File: config.mk
export PLATFORM = asap7
export DESIGN_NAME = mul_arbiter_flat
export DESIGN_NICKNAME = d
export VERILOG_FILES = /design/src/rtl/mul_arbiter_pkg.sv /design/src/rtl/mul_arbiter_if.sv /design/src/rtl/mul_arbiter_rr.sv /design/src/rtl/mul_arbiter.sv /design/src/flat_wrapper.sv
export SDC_FILE = /design/constraint.sdc
export NUM_CORES = 1
export LEC_CHECK = 0
export ABC_AREA = 1
export BUFFER_PORTS_ARGS = -buffer_cell BUFx4_ASAP7_75t_R
export CAP_MARGIN = 20
export CORE_ASPECT_RATIO = 0.75
export CORE_MARGIN = 1
export CORE_UTILIZATION = 44
export CORNER = TC
export DETAILED_ROUTE_END_ITERATION = 10
export GPL_TIMING_DRIVEN = 0
export MAX_ROUTING_LAYER = M5
export PLACE_DENSITY = 0.8
export REMOVE_ABC_BUFFERS = 1
export SYNTH_ARGS = -nofsm -noshare
export SYNTH_HDL_FRONTEND = slang
export SYNTH_SLANG_ARGS = --single-unit
File: constraint.sdc
# times in ps, capacitances in fF
create_clock -name clk -period 380 [get_ports clk]
set_clock_uncertainty 5 [all_clocks]
set_input_delay 19 -clock clk [delete_from_list [all_inputs] [get_ports clk]]
set_output_delay 19 -clock clk [all_outputs]
set_load 1 [all_outputs]
File: src/rtl/mul_arbiter_pkg.sv
// Shared types for the multiplier arbiter: FSM state, in-flight tag and an index-width helper.
package softmax_pkg;

  localparam int TAG_IDX_W = 8;

  typedef enum logic {
    IDLE   = 1'b0,
    LOCKED = 1'b1
  } arb_state_e;

  typedef struct packed {
    logic                 valid;
    logic [TAG_IDX_W-1:0] idx;
  } tag_t;

  function automatic int idx_w(input int n);
    return (n > 1) ? $clog2(n) : 1;
  endfunction

endpackage

File: src/rtl/mul_arbiter_if.sv
// Requester, multiplier and response signals shared by the arbiter and its environment.
interface mul_arbiter_if #(
  parameter int NREQ = 4,
  parameter int DW   = 32
);
  // Handshake: requester i transfers on a rising edge where req_valid[i] && req_ready[i];
  // the requester may not depend on req_ready to raise req_valid. rsp_valid has no ready.
  logic [NREQ-1:0]    req_valid;
  logic [NREQ-1:0]    req_last;
  logic [NREQ*DW-1:0] req_a;
  logic [NREQ*DW-1:0] req_b;
  logic [NREQ-1:0]    req_ready;
  logic [DW-1:0]      mul_a;
  logic [DW-1:0]      mul_b;
  logic [DW-1:0]      mul_q;
  logic [NREQ-1:0]    rsp_valid;
  logic [DW-1:0]      rsp_q;
  logic               busy;

  modport master (
    output req_valid, req_last, req_a, req_b, mul_q,
    input  req_ready, mul_a, mul_b, rsp_valid, rsp_q, busy
  );

  modport slave (
    input  req_valid, req_last, req_a, req_b, mul_q,
    output req_ready, mul_a, mul_b, rsp_valid, rsp_q, busy
  );
endinterface

File: src/rtl/mul_arbiter_rr.sv
// Round-robin priority picker: first asserted request at or above ptr, wrapping past N-1.
module rr_arbiter
  import softmax_pkg::*;
#(
  parameter int N = 4
) (
  input  logic [N-1:0]          req,
  input  logic [idx_w(N)-1:0]   ptr,
  input  logic                  en,
  output logic [N-1:0]          gnt
);
  localparam int PW = idx_w(N);

  logic [PW-1:0] idx;
  logic          found;

  always_comb begin
    gnt   = '0;
    found = 1'b0;
    idx   = '0;
    for (int off = 0; off < N; off++) begin
      idx = PW'((int'(ptr) + off) % N);
      if (en && !found && req[idx]) begin
        gnt[idx] = 1'b1;
        found    = 1'b1;
      end
    end
  end

endmodule

File: src/rtl/mul_arbiter.sv
// Shares one external pipelined multiplier among NREQ requesters with burst locking
// and returns each result, tagged with its requester, MUL_LAT+1 cycles after accept.
module mul_arbiter
  import softmax_pkg::*;
#(
  parameter int NREQ    = 4,
  parameter int DW      = 32,
  parameter int MUL_LAT = 2
) (
  input  logic                     clk,
  input  logic                     areset,
  mul_arbiter_if.slave             bus,
  output arb_state_e               state,
  output logic [idx_w(NREQ)-1:0]   ptr
);
  localparam int PW = idx_w(NREQ);

  logic [NREQ-1:0] rr_gnt;
  logic [NREQ-1:0] ready;
  logic [NREQ-1:0] fire;
  logic            accept;
  logic            last_g;
  logic [PW-1:0]   gidx;
  logic [PW-1:0]   owner;
  logic [DW-1:0]   op_a;
  logic [DW-1:0]   op_b;
  logic [DW-1:0]   mul_a_r;
  logic [DW-1:0]   mul_b_r;
  logic            inflight;
  tag_t            tag [MUL_LAT+1];

  rr_arbiter #(.N(NREQ)) u_rr (
    .req (bus.req_valid),
    .ptr (ptr),
    .en  (areset && (state == IDLE)),
    .gnt (rr_gnt)
  );

  // In LOCKED only the owner may transfer; its idle cycles leave the lock in place.
  always_comb begin
    ready = '0;
    if (areset) begin
      if (state == IDLE) ready = rr_gnt;
      else               ready[owner] = bus.req_valid[owner];
    end
  end

  assign fire   = bus.req_valid & ready;
  assign accept = |fire;
  assign last_g = |(fire & bus.req_last);

  always_comb begin
    gidx = '0;
    op_a = '0;
    op_b = '0;
    for (int i = 0; i < NREQ; i++) begin
      if (fire[i]) begin
        gidx = PW'(i);
        op_a = bus.req_a[i*DW +: DW];
        op_b = bus.req_b[i*DW +: DW];
      end
    end
  end

  always_ff @(posedge clk or negedge areset) begin
    if (!areset) begin
      state   <= IDLE;
      ptr     <= '0;
      owner   <= '0;
      mul_a_r <= '0;
      mul_b_r <= '0;
      for (int k = 0; k <= MUL_LAT; k++) tag[k] <= '0;
    end else begin
      if (accept) begin
        mul_a_r <= op_a;
        mul_b_r <= op_b;
        if (state == IDLE) begin
          ptr <= (gidx == PW'(NREQ - 1)) ? '0 : gidx + PW'(1);
          if (!last_g) begin
            state <= LOCKED;
            owner <= gidx;
          end
        end else if (last_g) begin
          state <= IDLE;
        end
      end
      // Tag stage k is valid in the cycle after edge t+k; stage MUL_LAT lines up with mul_q.
      tag[0] <= '{valid: accept, idx: TAG_IDX_W'(gidx)};
      for (int k = 1; k <= MUL_LAT; k++) tag[k] <= tag[k-1];
    end
  end

  always_comb begin
    inflight = 1'b0;
    for (int k = 0; k <= MUL_LAT; k++) inflight = inflight | tag[k].valid;
  end

  assign bus.req_ready = ready;
  assign bus.mul_a     = mul_a_r;
  assign bus.mul_b     = mul_b_r;
  assign bus.rsp_valid = tag[MUL_LAT].valid ? (NREQ'(1) << tag[MUL_LAT].idx) : '0;
  assign bus.rsp_q     = bus.mul_q;
  assign bus.busy      = inflight || (state == LOCKED);

endmodule

File: src/flat_wrapper.sv
// flat-port wrapper written by rule: the top's interface ports become plain ports
module mul_arbiter_flat import softmax_pkg::*;
#(
  parameter int NREQ    = 4,
  parameter int DW      = 32,
  parameter int MUL_LAT = 2
)
  (clk, areset, state, ptr, bus_req_valid, bus_req_last, bus_req_a, bus_req_b, bus_mul_q, bus_req_ready, bus_mul_a, bus_mul_b, bus_rsp_valid, bus_rsp_q, bus_busy);
  mul_arbiter_if #(.NREQ(NREQ), .DW(DW)) bus_i ();
  input  logic clk;
  input  logic areset;
  output arb_state_e state;
  output logic [idx_w(NREQ)-1:0] ptr;
  input wire logic [$bits(bus_i.req_valid)-1:0] bus_req_valid;
  input wire logic [$bits(bus_i.req_last)-1:0] bus_req_last;
  input wire logic [$bits(bus_i.req_a)-1:0] bus_req_a;
  input wire logic [$bits(bus_i.req_b)-1:0] bus_req_b;
  input wire logic [$bits(bus_i.mul_q)-1:0] bus_mul_q;
  output wire logic [$bits(bus_i.req_ready)-1:0] bus_req_ready;
  output wire logic [$bits(bus_i.mul_a)-1:0] bus_mul_a;
  output wire logic [$bits(bus_i.mul_b)-1:0] bus_mul_b;
  output wire logic [$bits(bus_i.rsp_valid)-1:0] bus_rsp_valid;
  output wire logic [$bits(bus_i.rsp_q)-1:0] bus_rsp_q;
  output wire logic [$bits(bus_i.busy)-1:0] bus_busy;
  assign bus_i.req_valid = bus_req_valid;
  assign bus_i.req_last = bus_req_last;
  assign bus_i.req_a = bus_req_a;
  assign bus_i.req_b = bus_req_b;
  assign bus_i.mul_q = bus_mul_q;
  assign bus_req_ready = bus_i.req_ready;
  assign bus_mul_a = bus_i.mul_a;
  assign bus_mul_b = bus_i.mul_b;
  assign bus_rsp_valid = bus_i.rsp_valid;
  assign bus_rsp_q = bus_i.rsp_q;
  assign bus_busy = bus_i.busy;
  mul_arbiter #(.NREQ(NREQ), .DW(DW), .MUL_LAT(MUL_LAT)) u_core (.clk(clk), .areset(areset), .bus(bus_i), .state(state), .ptr(ptr));
endmodule
# [Word-level counts from Yosys, hierarchy flattened]
# Cells that the tools add are included.
[classes] addsub=4 order_cmp=10 n_eq_ne=1 shift=1 mux=43 n_bitwise=10 reduce_logical=21
[op_table] operator="$mux 32" count=8
[op_table] operator="$mux 4" count=7
[op_table] operator="$lt 2x3->1 const B" count=5
[op_table] operator="$mux 1" count=15
[op_table] operator="$logic_and 1x1->1" count=13
[op_table] operator="$and 4x4->4" count=3
[op_table] operator="$or 4x4->4" count=3
[op_table] operator="$bmux 1 s2" count=5
[op_table] operator="$demux 1 s2" count=5
[op_table] operator="$ge 2x1->1 const B" count=5
[op_table] operator="$reduce_or 4->1" count=2
[op_table] operator="$mux 2" count=3
[op_table] operator="$add 2x1->2 const B" count=2
[op_table] operator="$add 2x2->2 const B" count=2
[op_table] operator="$shl 1x2->4 const A" count=1
[op_table] operator="$logic_not 1->1" count=3
[op_table] operator="$reduce_and 3->1" count=1
[op_table] operator="$eq 2x2->1 const B" count=1
[op_table] operator="$not 1->1" count=2
[op_table] operator="$or 1x1->1" count=2
[op_table] operator="$reduce_and 2->1" count=1
[op_table] operator="$logic_or 1x1->1" count=1
[totals] regBits=78 inputBits=298 out_inout_bits=108

# [Longest topological paths before layout]
# Gate-level depths: netlist of run 1.
[depth] word_depth=24 depth_mapped=15 depth_no_buf=13

# [Cells and area by module]
# A second synthesis of run 1 with hierarchy kept.
[unflattened] hier_cells=960 area_unflattened_um2=109.292
[modules_own_cells] mod="mul_arbiter" n_inst=1 cells_each=884 area_each_um2=100.587 seq_area_each_um2=29.568
[modules_own_cells] mod="rr_arbiter" n_inst=1 cells_each=76 area_each_um2=8.704 seq_area_each_um2=0.000

# [Worst setup path before layout of run 1]
# Ideal clock, no wire load.
[synth_path] kind="flip-flop to flip-flop" from="register u_core.ptr[1]" to="register u_core.mul_a_r[0] (netlist: u_core.bus.mul_a[0])" t_arrival_ps=383.2 t_required_ps=355.5 path_slack_ps=-27.7 path_stages_with_launch=15 path_cell_list="DFFASRHQNx1 -> BUFx12f -> XOR2x1 -> OAI21x1 -> NAND2x2 -> NOR2x2 -> NAND3x1 -> INVx2 -> NOR2x2 -> NAND2x2 -> NOR2x2 -> BUFx12f -> BUFx12f -> NAND2x2 -> NAND2x2"
[synth_via] elab_chain_cells=23 word_cells_on_any_way=59 classes_between="add/sub (3); order compare (8); mux (29); bitwise (4); reduce/logical (15)"
[synth_rtl] item="start: declaration" line="mul_arbiter.sv:14" text="output logic [idx_w(NREQ)-1:0] ptr"
[synth_rtl] item="start signal: assignment" line="mul_arbiter.sv:78" text="ptr <= (gidx == PW'(NREQ - 1)) ? '0 : gidx + PW'(1);"
[synth_rtl] item="parallel branches: the longest is 15 deep, another holds $lt 2x3->1"
[synth_rtl] item="$mux 4 (*)" line="mul_arbiter_rr.sv:23" text="if (en && !found && req[idx]) begin"
[synth_rtl] item="$mux 4 (*)" line="mul_arbiter.sv:43" text="if (state == IDLE) ready = rr_gnt;"
[synth_rtl] item="$mux 4 (*)" line="mul_arbiter.sv:42" text="if (areset) begin"
[synth_rtl] item="$and 4x4->4 (*)" line="mul_arbiter.sv:48" text="assign fire = bus.req_valid & ready;"
[synth_rtl] item="$mux 32 (4 in series)" line="mul_arbiter.sv:57" text="if (fire[i]) begin"
[synth_rtl] item="end signal: assignment" line="mul_arbiter.sv:75" text="mul_a_r <= op_a;"
[synth_rtl] item="end: declaration" line="mul_arbiter.sv:27" text="logic [DW-1:0] mul_a_r;"
# Every way passes the cells marked *. The select of a mux whose other input is x is not followed.
# A chain may end at the register's enable or synchronous reset.

# [Worst setup path in the final report of run 1]
[layout_path] from="register u_core.ptr[0]" to="output port bus_req_ready[3]"
[layout_via] elab_chain_cells=18 word_cells_on_any_way=53 classes_between="add/sub (3); order compare (8); mux (25); bitwise (3); reduce/logical (14)"
[layout_rtl] item="parallel branches: the longest is 15 deep, another holds $lt 2x3->1"
[layout_rtl] item="$mux 4 (*)" line="mul_arbiter_rr.sv:23"
[layout_rtl] item="$mux 4 (*)" line="mul_arbiter.sv:43"
[layout_rtl] item="$mux 4 (*)" line="mul_arbiter.sv:42"
[layout_rtl] item="end: declaration" line="flat_wrapper.sv:19" text="output wire logic [$bits(bus_i.req_ready)-1:0] bus_req_ready;"
# Marked as above.

==> flow_metrics.tcl, run 1 <==
set metrics [dict create \
    status "finished with violations" \
    violations "setup timing" \
    vias 9462 \
    grt_pass1_wl_um 4950 \
    drtPass1Iterations 4 \
    portBuffers 341 \
    yosys_register_bits 78 \
    cts.clk_slew.worst_paths_ps 26 \
    path_class "reg -> out" \
    nNetsFinal 1684 \
    pin_count 406 \
    yosysTopAreaCell "DFFASRHQNx1" \
    cts_tree "done" \
    dp_slack_ps -310 \
    area_delta_synth_final_pct 64.4 \
    worst_pin_slew_ps 166 \
    grt-busiest-layer "M2" \
    gp_congestion 0.630 \
    wl_m4_um 479 \
    arrival_ps 440 \
    core_um2 225 \
    clockBufferDepth 2 \
    power.internal_mw 1.42 \
    insertion_delay_ps 65 \
    wl_m2_um 1100 \
    ys_seq_area_share_pct 29.6 \
    syn_avg_cell_area_um2 0.131 \
    dp_hpwl_um 2300 \
    drt-vias-per-instance 6.36 \
    finalMaxSlewViolations 0 \
    powerDensity_nw_per_um2 15400 \
    cap_viol_max_count 0 \
    worst_setup_path_start_kind "flip-flop" \
    max_freq_ghz 2.15 \
    wl_per_cell_um 2.22 \
    clkPwrFrac_pct 6.0 \
    grt_use_m4_pct 7.90 \
    htree_num_levels 3 \
    wl_um 3300 \
    die_x_um 19.4 \
    synth.top_cell.area_share_pct 29.6 \
    swShare_pct 44.0 \
    synthCells 763 \
    globalRoute.totalOverflow 0 \
    endpoint_kind "primary output" \
    clockRootBuffer "BUFx4" \
    ys.flop_type "DFFASRHQNx1" \
    rows 48 \
    ir_drop_mv 5.44 \
    postRouteAntennaNets 0 \
    fin_crit_sh_pct 122 \
    route.detailed.drc 0 \
    relSlewSlack_pct 48.0 \
    die_y_um 15.1 \
    first_iter_violations 123 \
    grt_max_degree 79 \
    synth_area_leaders "DFFASRHQNx1 (30%), NAND2x2 (15%), NAND2x1 (14%)" \
    total_leakage_power_nw 153 \
    clock_sinks 78 \
    wl_m3_um 1510 \
    synth_common_cells "NAND2x1 (156), NAND2x2 (105), INVx1 (94)" \
    combPwrFrac_pct 76.1 \
    grt_pass1_vias 9383 \
    rsz0062_at_grt "yes" \
    ys_warn_count 1 \
    ys_types 28 \
    finalHoldViolations 0 \
    seq_power_share_pct 17.9 \
    cp_max_fo 9 \
    gr-usage-m2_pct 27.3 \
    async_flop_share_pct 100 \
    p_total_mw 2.54 \
    numCtsBuffers 9 \
    p_switching_mw 1.12 \
    setup_viol 74 \
    fin_crit_ps 464 \
    setup_slack_ps -84.2 \
    antenna-diode-count 0 \
    grtUsagem3_pct 26.3 \
    initial_core_util_pct 44.5 \
    yosysMostFrequentCell "NAND2x1" \
    drive_gt1_share_pct 55.6 \
    hold_class "in -> reg" \
    synthesis.area_um2 100 \
    crit_required_ps 356 \
    dieArea_um2 292 \
    grtUsageTotal_pct 17.5 \
]
==> cell families after synthesis <==
| group | synth area share (%) |
|---|---|
| flops | 29.6 |
| simple gates | 43.7 |
| other cells | 0.0437 |
| xor+xnor | 0.350 |
| compound gates | 14.5 |
| buf+inv | 11.8 |
==> layout by cell type, fill, tap and decap left out <==
cell | synthesis | routed
NOR3x1 | 4 | 4
INVx8 | 1 | 1
AO22x2 | 0 | 4
INVx4 | 1 | 2
AO22x1 | 78 | 74
AOI21x1 | 13 | 13
INVx3 | 0 | 2
NAND3x1 | 20 | 11
NAND3x2 | 2 | 11
OR4x1 | 1 | 1
XOR2x1 | 1 | 1
BUFx3 | 8 | 42
NOR2x1 | 65 | 54
BUFx6f | 3 | 28
OAI21x1 | 23 | 23
NAND2x2 | 105 | 109
BUFx10 | 0 | 3
NAND2x1 | 156 | 152
BUFx4f | 2 | 5
TIEHIx1 | 1 | 78
CKINVDCx5p33 | 0 | 1
BUFx12f | 9 | 19
AND4x2 | 0 | 1
AND3x1 | 8 | 8
AND2x2 | 5 | 5
AND4x1 | 25 | 24
XNOR2x1 | 1 | 1
DFFASRHQNx1 | 78 | 78
BUFx16f | 0 | 3
NOR2x2 | 6 | 17
INVx2 | 4 | 4
BUFx8 | 0 | 1
BUFx4 | 0 | 346
INVx1 | 94 | 94
BUFx2 | 48 | 170
AO21x1 | 1 | 1
==> timing repair <==
| action | CTS | global route |
|---|---|---|
| pin swaps | 46 | 26 |
| setup buffers | 55 | 16 |
| endpoints found under the setup margin | 76 | 74 |
| cloned | 2 | 1 |
| hold buffers | 164 | 4 |
| hold endpoints to repair | 122 | 3 |
==> sequential cells by signal, summed over array words and instances, names as in the netlist <==
register          cells
u_core.bus.mul_a     32
u_core.bus.mul_b     32
u_core.owner          2
u_core.ptr            2
u_core.state          1
u_core.tag            9
==> power by group through the flow <==
stage | Sequential [mW] | Combinational [mW] | Clock (mW)
final | 0.455 | 1.93 | 0.153
after floorplan | 0.472 | 1.11 | 0
after CTS | 0.455 | 1.85 | 0.155
after detailed placement | 0.480 | 1.59 | 0
after global routing | 0.461 | 2.00 | 0.162
after global placement | 0.474 | 1.43 | 0
==> path summary, 6_finish.rpt <==
| kind | to | start | depth (start not counted) | slack [ps] |
|---|---|---|---|---|
| min in group asynchronous | u_core.bus.mul_b[1]$_DFFE_PN0P_ | areset | 4 | 10 |
| min | u_core.bus.mul_a[2]$_DFFE_PN0P_ | bus_req_a[2] | 4 | 2 |
| min reg2reg | u_core.tag[0]$_DFF_PN0_ | u_core.tag[9]$_DFF_PN0_ | 1 | 38 |
| max in group asynchronous | u_core.bus.mul_b[25]$_DFFE_PN0P_ | areset | 4 | 299 |
| max reg2reg | u_core.bus.mul_a[17]$_DFFE_PN0P_ | u_core.ptr[0]$_DFFE_PN0P_ | 18 | -82 |
| max | bus_req_ready[3] | u_core.ptr[0]$_DFFE_PN0P_ | 13 | -84 |
==> area by class of cell <==
class / instances / area [µm²]
clock inverters: 4 / 0.554
inverters: 100 / 4.58
well taps: 96 / 2.80
clock buffers: 12 / 1.27
repair buffers: 605 / 61.5
flip-flops and latches: 78 / 29.6
fillers: 1006 / 60.2
multi-input cells: 514 / 60.7
tie cells: 78 / 3.41
==> stage by stage <==
stage | hold WS [ps] | TNS (ps) | cell area, µm² | util (%) | std cells
4_1_cts | 0.208 | -4736 | 162 | 72.2 | 1468
6_report | 2.24 | -5234 | 164 | 73.2 | 1487
3_3_place_gp | 33.1 | -29983 | 134 | 59.5 | 1207
5_1_grt | 0.00646 | -6196 | 164 | 73.2 | 1487
3_5_place_dp | 33.1 | -16871 | 138 | 61.6 | 1231
2_1_floorplan | -7.16 | -23264 | 96.2 | - | 770
==> metal layers <==
layer	share of wire, %	vias to the layer above
M5	6.3	0
M2	33	4884
M3	46	773
M4	15	246
M6	0	0
M7	0	-
M1	-	3559
==> critical path: stages (launching register included) <==
cell and delay, ps:
DFFASRHQNx1 70, BUFx6f 31, INVx8 14, NOR2x1 30, INVx1 44, NOR3x1 36, NOR2x2 25, NAND3x2 15
BUFx6f 21, BUFx12f 17, BUFx12f 16, BUFx12f 16, BUFx12f 16, BUFx6f 15
No activity file was read; power rests on OpenSTA's default activity.
==> inputs of run 2 (changes only) <==
==> constraint.sdc (replaced) <==
# times in ps, capacitances in fF
create_clock -name clk -period 380 [get_ports clk]
set_clock_uncertainty 5 [all_clocks]
set_input_delay 19 -clock clk [delete_from_list [all_inputs] [get_ports clk]]
set_output_delay 19 -clock clk [all_outputs]
set_load 5 [all_outputs]
==> flow_metrics.tcl, run 2 (synthesis gave the netlist of run 1 again) <==
set metrics [dict create \
    status "finished with violations" \
    violations "setup timing" \
    grt_pass1_wl_um 4970 \
    pin_count 406 \
    wl_m2_um 1090 \
    layout_commonest_cell "BUFx4" \
    drive_gt1_share_pct 56.7 \
    combPwrFrac_pct 78.6 \
    dp_hpwl_um 2300 \
    path_common_cell "NAND2x2" \
    dieArea_um2 292 \
    placed_area_um2 138 \
    postRouteAntennaNets 0 \
    grtUsageTotal_pct 17.5 \
    numCtsBuffers 9 \
    portBuffers 341 \
    wl_per_cell_um 2.25 \
    wl_um 3370 \
    worst_setup_path_start_kind "flip-flop" \
    path_cells "BUFx6f, BUFx12f, XNOR2x1, OAI21x1, NAND2x2, NOR2x2, BUFx6f, NAND3x2, INVx2, NOR2x2, NAND2x2, NOR2x2, BUFx12f, BUFx16f, BUFx12f, BUFx16f, NAND2x2, NAND2x2" \
    die_y_um 15.1 \
    final_cells 1499 \
    clockBufferDepth 2 \
    max_freq_ghz 2.16 \
    cp_slowest_cell "DFFASRHQNx1" \
    hold_class "in -> reg" \
    wl_m4_um 504 \
    fin_crit_sh_pct 122 \
    rsz0062_at_grt "yes" \
    cts_tree "done" \
    clock_sinks 78 \
    arrival_ps 506 \
    finalMaxSlewViolations 0 \
    insertion_delay_ps 65 \
    placed_cells 1231 \
    vias 9562 \
    endpoint_kind "flip-flop" \
    clockRootBuffer "BUFx4" \
    initial_core_util_pct 44.5 \
    first_iter_violations 115 \
    relSlewSlack_pct 46.3 \
    top_layer_used "M5" \
    wl_m3_um 1580 \
    cts.clk_slew.worst_paths_ps 25 \
    worst_pin_slew_ps 172 \
    crit_buf_inv 8 \
    path_class "reg -> reg" \
    final_cell_mix "BUFx4 (346), BUFx2 (170), NAND2x1 (138), NAND2x2 (123), INVx1 (93)" \
    swShare_pct 46.8 \
    total_leakage_power_nw 159 \
    fin_crit_ps 464 \
    drt-vias-per-instance 6.38 \
    antenna-diode-count 0 \
    regToRegSetupSlack_ps -84 \
    globalRoute.totalOverflow 0 \
    gp_congestion 0.630 \
    slowest_delay_ps 67 \
    setup_viol 74 \
    core_um2 225 \
    cap_viol_max_count 0 \
    dp_slack_ps -310 \
    htree_num_levels 3 \
    ir_drop_mv 5.91 \
    setup_slack_ps -83.6 \
    cp_top_family "buffers and inverters" \
    area_delta_synth_final_pct 67.8 \
    nNetsFinal 1696 \
    die_x_um 19.4 \
    powerDensity_nw_per_um2 17000 \
    grt_pass1_vias 9421 \
    grt_max_degree 79 \
    crit_required_ps 422 \
    seq_power_share_pct 16.0 \
    finalHoldViolations 0 \
    rows 48 \
    power.internal_mw 1.52 \
    cp_max_fo 7 \
    drtPass1Iterations 4 \
    clkPwrFrac_pct 5.4 \
    route.detailed.drc 0 \
    p_switching_mw 1.33 \
    fin_area_um2 168 \
]
==> run 2: cell types whose count changed in the layout (fill, tap and decap cells not counted), sizes merged <==
cell,before,now
BUF,617,629
==> run 2: power by group through the flow <==
| stage | Combinational [mW] | Sequential, mW | Clock, mW |
|---|---|---|---|
| finish | 2.24 | 0.455 | 0.153 |
| global route | 2.32 | 0.461 | 0.162 |
| CTS | 2.01 | 0.455 | 0.155 |
| detailed placement | 1.77 | 0.480 | 0 |
| global placement | 1.61 | 0.474 | 0 |
| floorplan | 1.29 | 0.472 | 0 |
==> run 2: worst register-to-register path, delay by kind of cell (launching register included) <==
| family | cells | stage delay (ps) |
|---|---|---|
| AOI/OAI and AO/OA | 1 | 23 |
| xor gates and xnor gates | 1 | 28 |
| buffers and inverters | 8 | 185 |
| DFF | 1 | 67 |
| and+or+nand+nor | 8 | 138 |
==> run 2: worst paths after layout <==
path	endpoint	cells past startpoint	startpoint
max	u_core.bus.mul_a[17]$_DFFE_PN0P_	18	u_core.ptr[0]$_DFFE_PN0P_
min	u_core.bus.mul_b[13]$_DFFE_PN0P_	4	bus_req_b[45]
max reg2reg	u_core.bus.mul_a[17]$_DFFE_PN0P_	18	u_core.ptr[0]$_DFFE_PN0P_
min reg2reg	u_core.tag[0]$_DFF_PN0_	1	u_core.tag[9]$_DFF_PN0_
max in group asynchronous	u_core.bus.mul_a[9]$_DFFE_PN0P_	4	areset
min in group asynchronous	u_core.bus.mul_b[1]$_DFFE_PN0P_	4	areset
==> run 2: timing repair <==
| action | in CTS | in global routing |
|---|---|---|
| hold endpoints to repair | 122 | 3 |
| hold buffers | 164 | 4 |
| gates cloned | 2 | 4 |
| setup buffers | 51 | 28 |
| setup endpoints to repair | 76 | 74 |
| pin swaps | 46 | 53 |
==> run 2: stage by stage <==
step           TNS (ps)  utilization [%]  total power [mW]  hold WS (ps)
5_1_grt           -6345             74.7              2.94         0.840
3_3_place_gp     -30017             59.5              2.08          33.4
2_1_floorplan    -23958                -              1.76         -7.16
6_report          -5303             74.7              2.85          3.23
3_5_place_dp     -16892             61.6              2.25          33.4
4_1_cts           -4742             71.9              2.62         0.208
==> run 2: area by class of cell <==
cell class | count | area (µm²)
fill | 947 | 56.8
tie | 78 | 3.41
clock inverter | 4 | 0.554
multi-input combinational | 514 | 61.5
inverter | 100 | 4.59
tap | 96 | 2.80
clock buffer | 12 | 1.27
sequential | 78 | 29.6
timing repair buffer | 617 | 64.2
==> run 2: routing by layer <==
| layer | vias up | GRT usage [%] |
|---|---|---|
| M1 | 3579 | - |
| M2 | 4925 | 27.3 |
| M3 | 811 | 26.7 |
| M4 | 247 | 7.82 |
| M5 | 0 | 4.08 |
| M6 | 0 | - |
| M7 | - | - |
==> inputs of run 3 (changes only) <==
==> constraint.sdc (replaced) <==
# times in ps, capacitances in fF
create_clock -name clk -period 410 [get_ports clk]
set_clock_uncertainty 5 [all_clocks]
set_input_delay 20.5 -clock clk [delete_from_list [all_inputs] [get_ports clk]]
set_output_delay 20.5 -clock clk [all_outputs]
set_load 5 [all_outputs]
==> flow_metrics.tcl, run 3 (synthesis gave the netlist of run 1 again) <==
set metrics [dict create \
    die_y_um 15.1 \
    worst_setup_path_start_kind "flip-flop" \
    cp_slowest_cell "DFFASRHQNx1" \
    htree_num_levels 3 \
    numCtsBuffers 9 \
    finalHoldViolations 0 \
    clkPwrFrac_pct 5.5 \
    filler_cell_count 974 \
    swShare_pct 47.1 \
    wl_per_cell_um 2.28 \
    setup_slack_ps -56.4 \
    drive_gt1_share_pct 55.8 \
    hold_class "in -> reg" \
    die_x_um 19.4 \
    core_um2 225 \
    dp_slack_ps -280 \
    globalRoute.totalOverflow 0 \
    drtPass1Iterations 4 \
    rows 48 \
    cts.clk_slew.worst_paths_ps 26 \
    first_iter_violations 139 \
    worst_pin_slew_ps 153 \
    cp_top_family "buffers and inverters" \
    whs_ps 3.35 \
    gp_congestion 0.630 \
    antenna-diode-count 0 \
    placed_area_um2 138 \
    worstRegToRegCells 18 \
    holdPathStages 4 \
    layout_commonest_cell "BUFx4" \
    finalMaxSlewViolations 0 \
    p_switching_mw 1.21 \
    fin_crit_ps 466 \
    arrival_ps 508 \
    dieArea_um2 292 \
    wl_um 3430 \
    relSlewSlack_pct 52.3 \
    rsz0062_at_grt "yes" \
    max_freq_ghz 2.14 \
    cap_viol_max_count 0 \
    endpoint_kind "flip-flop" \
    path_class "reg -> reg" \
    pin_count 406 \
    clock_sinks 78 \
    path_common_cell "NAND2x2" \
    power.internal_mw 1.36 \
    min-delay-start "bus_req_b[18]" \
    crit_buf_inv 7 \
    timing.rr.end "u_core.bus.mul_a[17]$_DFFE_PN0P_" \
    status "finished with violations" \
    rr_startpoint "u_core.ptr[0]$_DFFE_PN0P_" \
    ir_drop_mv 5.50 \
    clockRootBuffer "BUFx4" \
    fin_area_um2 167 \
    vias 9681 \
    final_cell_mix "BUFx4 (349), BUFx2 (168), NAND2x1 (152), NAND2x2 (109), INVx1 (94)" \
    nNetsFinal 1704 \
    grtUsageTotal_pct 17.5 \
    portBuffers 341 \
    seq_power_share_pct 16.5 \
    cts_tree "done" \
    crit_required_ps 452 \
    dp_hpwl_um 2300 \
    postRouteAntennaNets 0 \
    drt-vias-per-instance 6.42 \
    grt_max_degree 75 \
    slowest_delay_ps 67 \
    setup_viol 74 \
    combPwrFrac_pct 78.0 \
    total_leakage_power_nw 160 \
    grt_pass1_wl_um 4950 \
    clockBufferDepth 2 \
    powerDensity_nw_per_um2 15300 \
    fin_crit_sh_pct 114 \
    p_total_mw 2.56 \
    violations "setup timing" \
    initial_core_util_pct 44.5 \
    min_to "u_core.bus.mul_b[18]$_DFFE_PN0P_" \
    grt_pass1_vias 9326 \
    fin_tns_setup_ps -3069 \
    cp_max_fo 7 \
    insertion_delay_ps 64 \
    path_cells "BUFx6f, BUFx12f, XNOR2x1, OAI21x1, NAND2x2, NOR2x2, BUFx6f, NAND3x2, NAND2x2, NOR2x2, NAND2x2, NOR2x2, BUFx12f, BUFx16f, BUFx12f, BUFx16f, NAND2x2, NAND2x2" \
    route.detailed.drc 0 \
    area_delta_synth_final_pct 67.1 \
    regToRegSetupSlack_ps -56 \
]
run 3: worst reg2reg max path: stages (launching register included):
cell	delay [ps]
DFFASRHQNx1	67
BUFx6f	29
BUFx12f	23
XNOR2x1	29
OAI21x1	24
NAND2x2	20
NOR2x2	25
BUFx6f	32
NAND3x2	24
NAND2x2	18
NOR2x2	16
NAND2x2	13
NOR2x2	16
BUFx12f	21
BUFx16f	18
BUFx12f	17
BUFx16f	26
NAND2x2	14
NAND2x2	12
run 3: worst max path at each step:
stage / startpoint / end / slack, ps / depth (start not counted)
final: u_core.ptr[0]$_DFFE_PN0P_ / u_core.bus.mul_a[17]$_DFFE_PN0P_ / -56 / 18
after global routing: u_core.ptr[0]$_DFFE_PN0P_ / u_core.bus.mul_a[17]$_DFFE_PN0P_ / -69 / 18
after CTS: u_core.ptr[0]$_DFFE_PN0P_ / u_core.bus.mul_b[28]$_DFFE_PN0P_ / -50 / 18
after detailed placement: u_core.ptr[0]$_DFFE_PN0P_ / u_core.bus.mul_b[7]$_DFFE_PN0P_ / -280 / 16
after global placement: u_core.ptr[0]$_DFFE_PN0P_ / u_core.ptr[1]$_DFFE_PN0P_ / -394 / 11
after floorplan: u_core.ptr[0]$_DFFE_PN0P_ / u_core.bus.mul_b[10]$_DFFE_PN0P_ / -306 / 12
run 3: power by group through the flow:
stage               clock, mW  sequential [mW]  combinational [mW]
detailed placement          0            0.445                1.64
CTS                     0.144            0.422                1.86
floorplan                   0            0.438                1.21
finish                  0.141            0.422                2.00
global placement            0            0.440                1.51
global route            0.150            0.427                2.07
run 3: through the flow:
step | cells | utilization, %
finish | 1507 | 74.4
global route | 1507 | 74.4
CTS | 1458 | 71.7
detailed placement | 1231 | 61.6
global placement | 1207 | 59.5
floorplan | 770 | -
run 3: area by class of cell:
cell class | instances | area, µm² | share of cell area (%)
inverter | 100 | 4.58 | 2.74
tap | 96 | 2.80 | 1.68
sequential | 78 | 29.6 | 17.7
multi-input combinational | 514 | 60.5 | 36.2
clock buffer | 12 | 1.27 | 0.759
clock inverter | 4 | 0.554 | 0.332
tie | 78 | 3.41 | 2.04
timing repair buffer | 625 | 64.4 | 38.5
run 3: per-layer routing:
metal | GRT usage [%] | wire length, µm | vias up
M1 | - | - | 3596
M7 | - | 0 | -
M6 | - | 0 | 0
M3 | 26.2 | 1590 | 822
M2 | 27.3 | 1120 | 5018
M5 | 4.25 | 198 | 0
M4 | 8.14 | 519 | 245
run 3: what timing repair did:
item | 4_1_cts | 5_1_grt
hold endpoints to repair | 113 | 5
setup buffers | 49 | 39
hold buffers | 160 | 6
setup endpoints to repair | 76 | 74
gates cloned | 3 | 5
pin swaps | 46 | 40
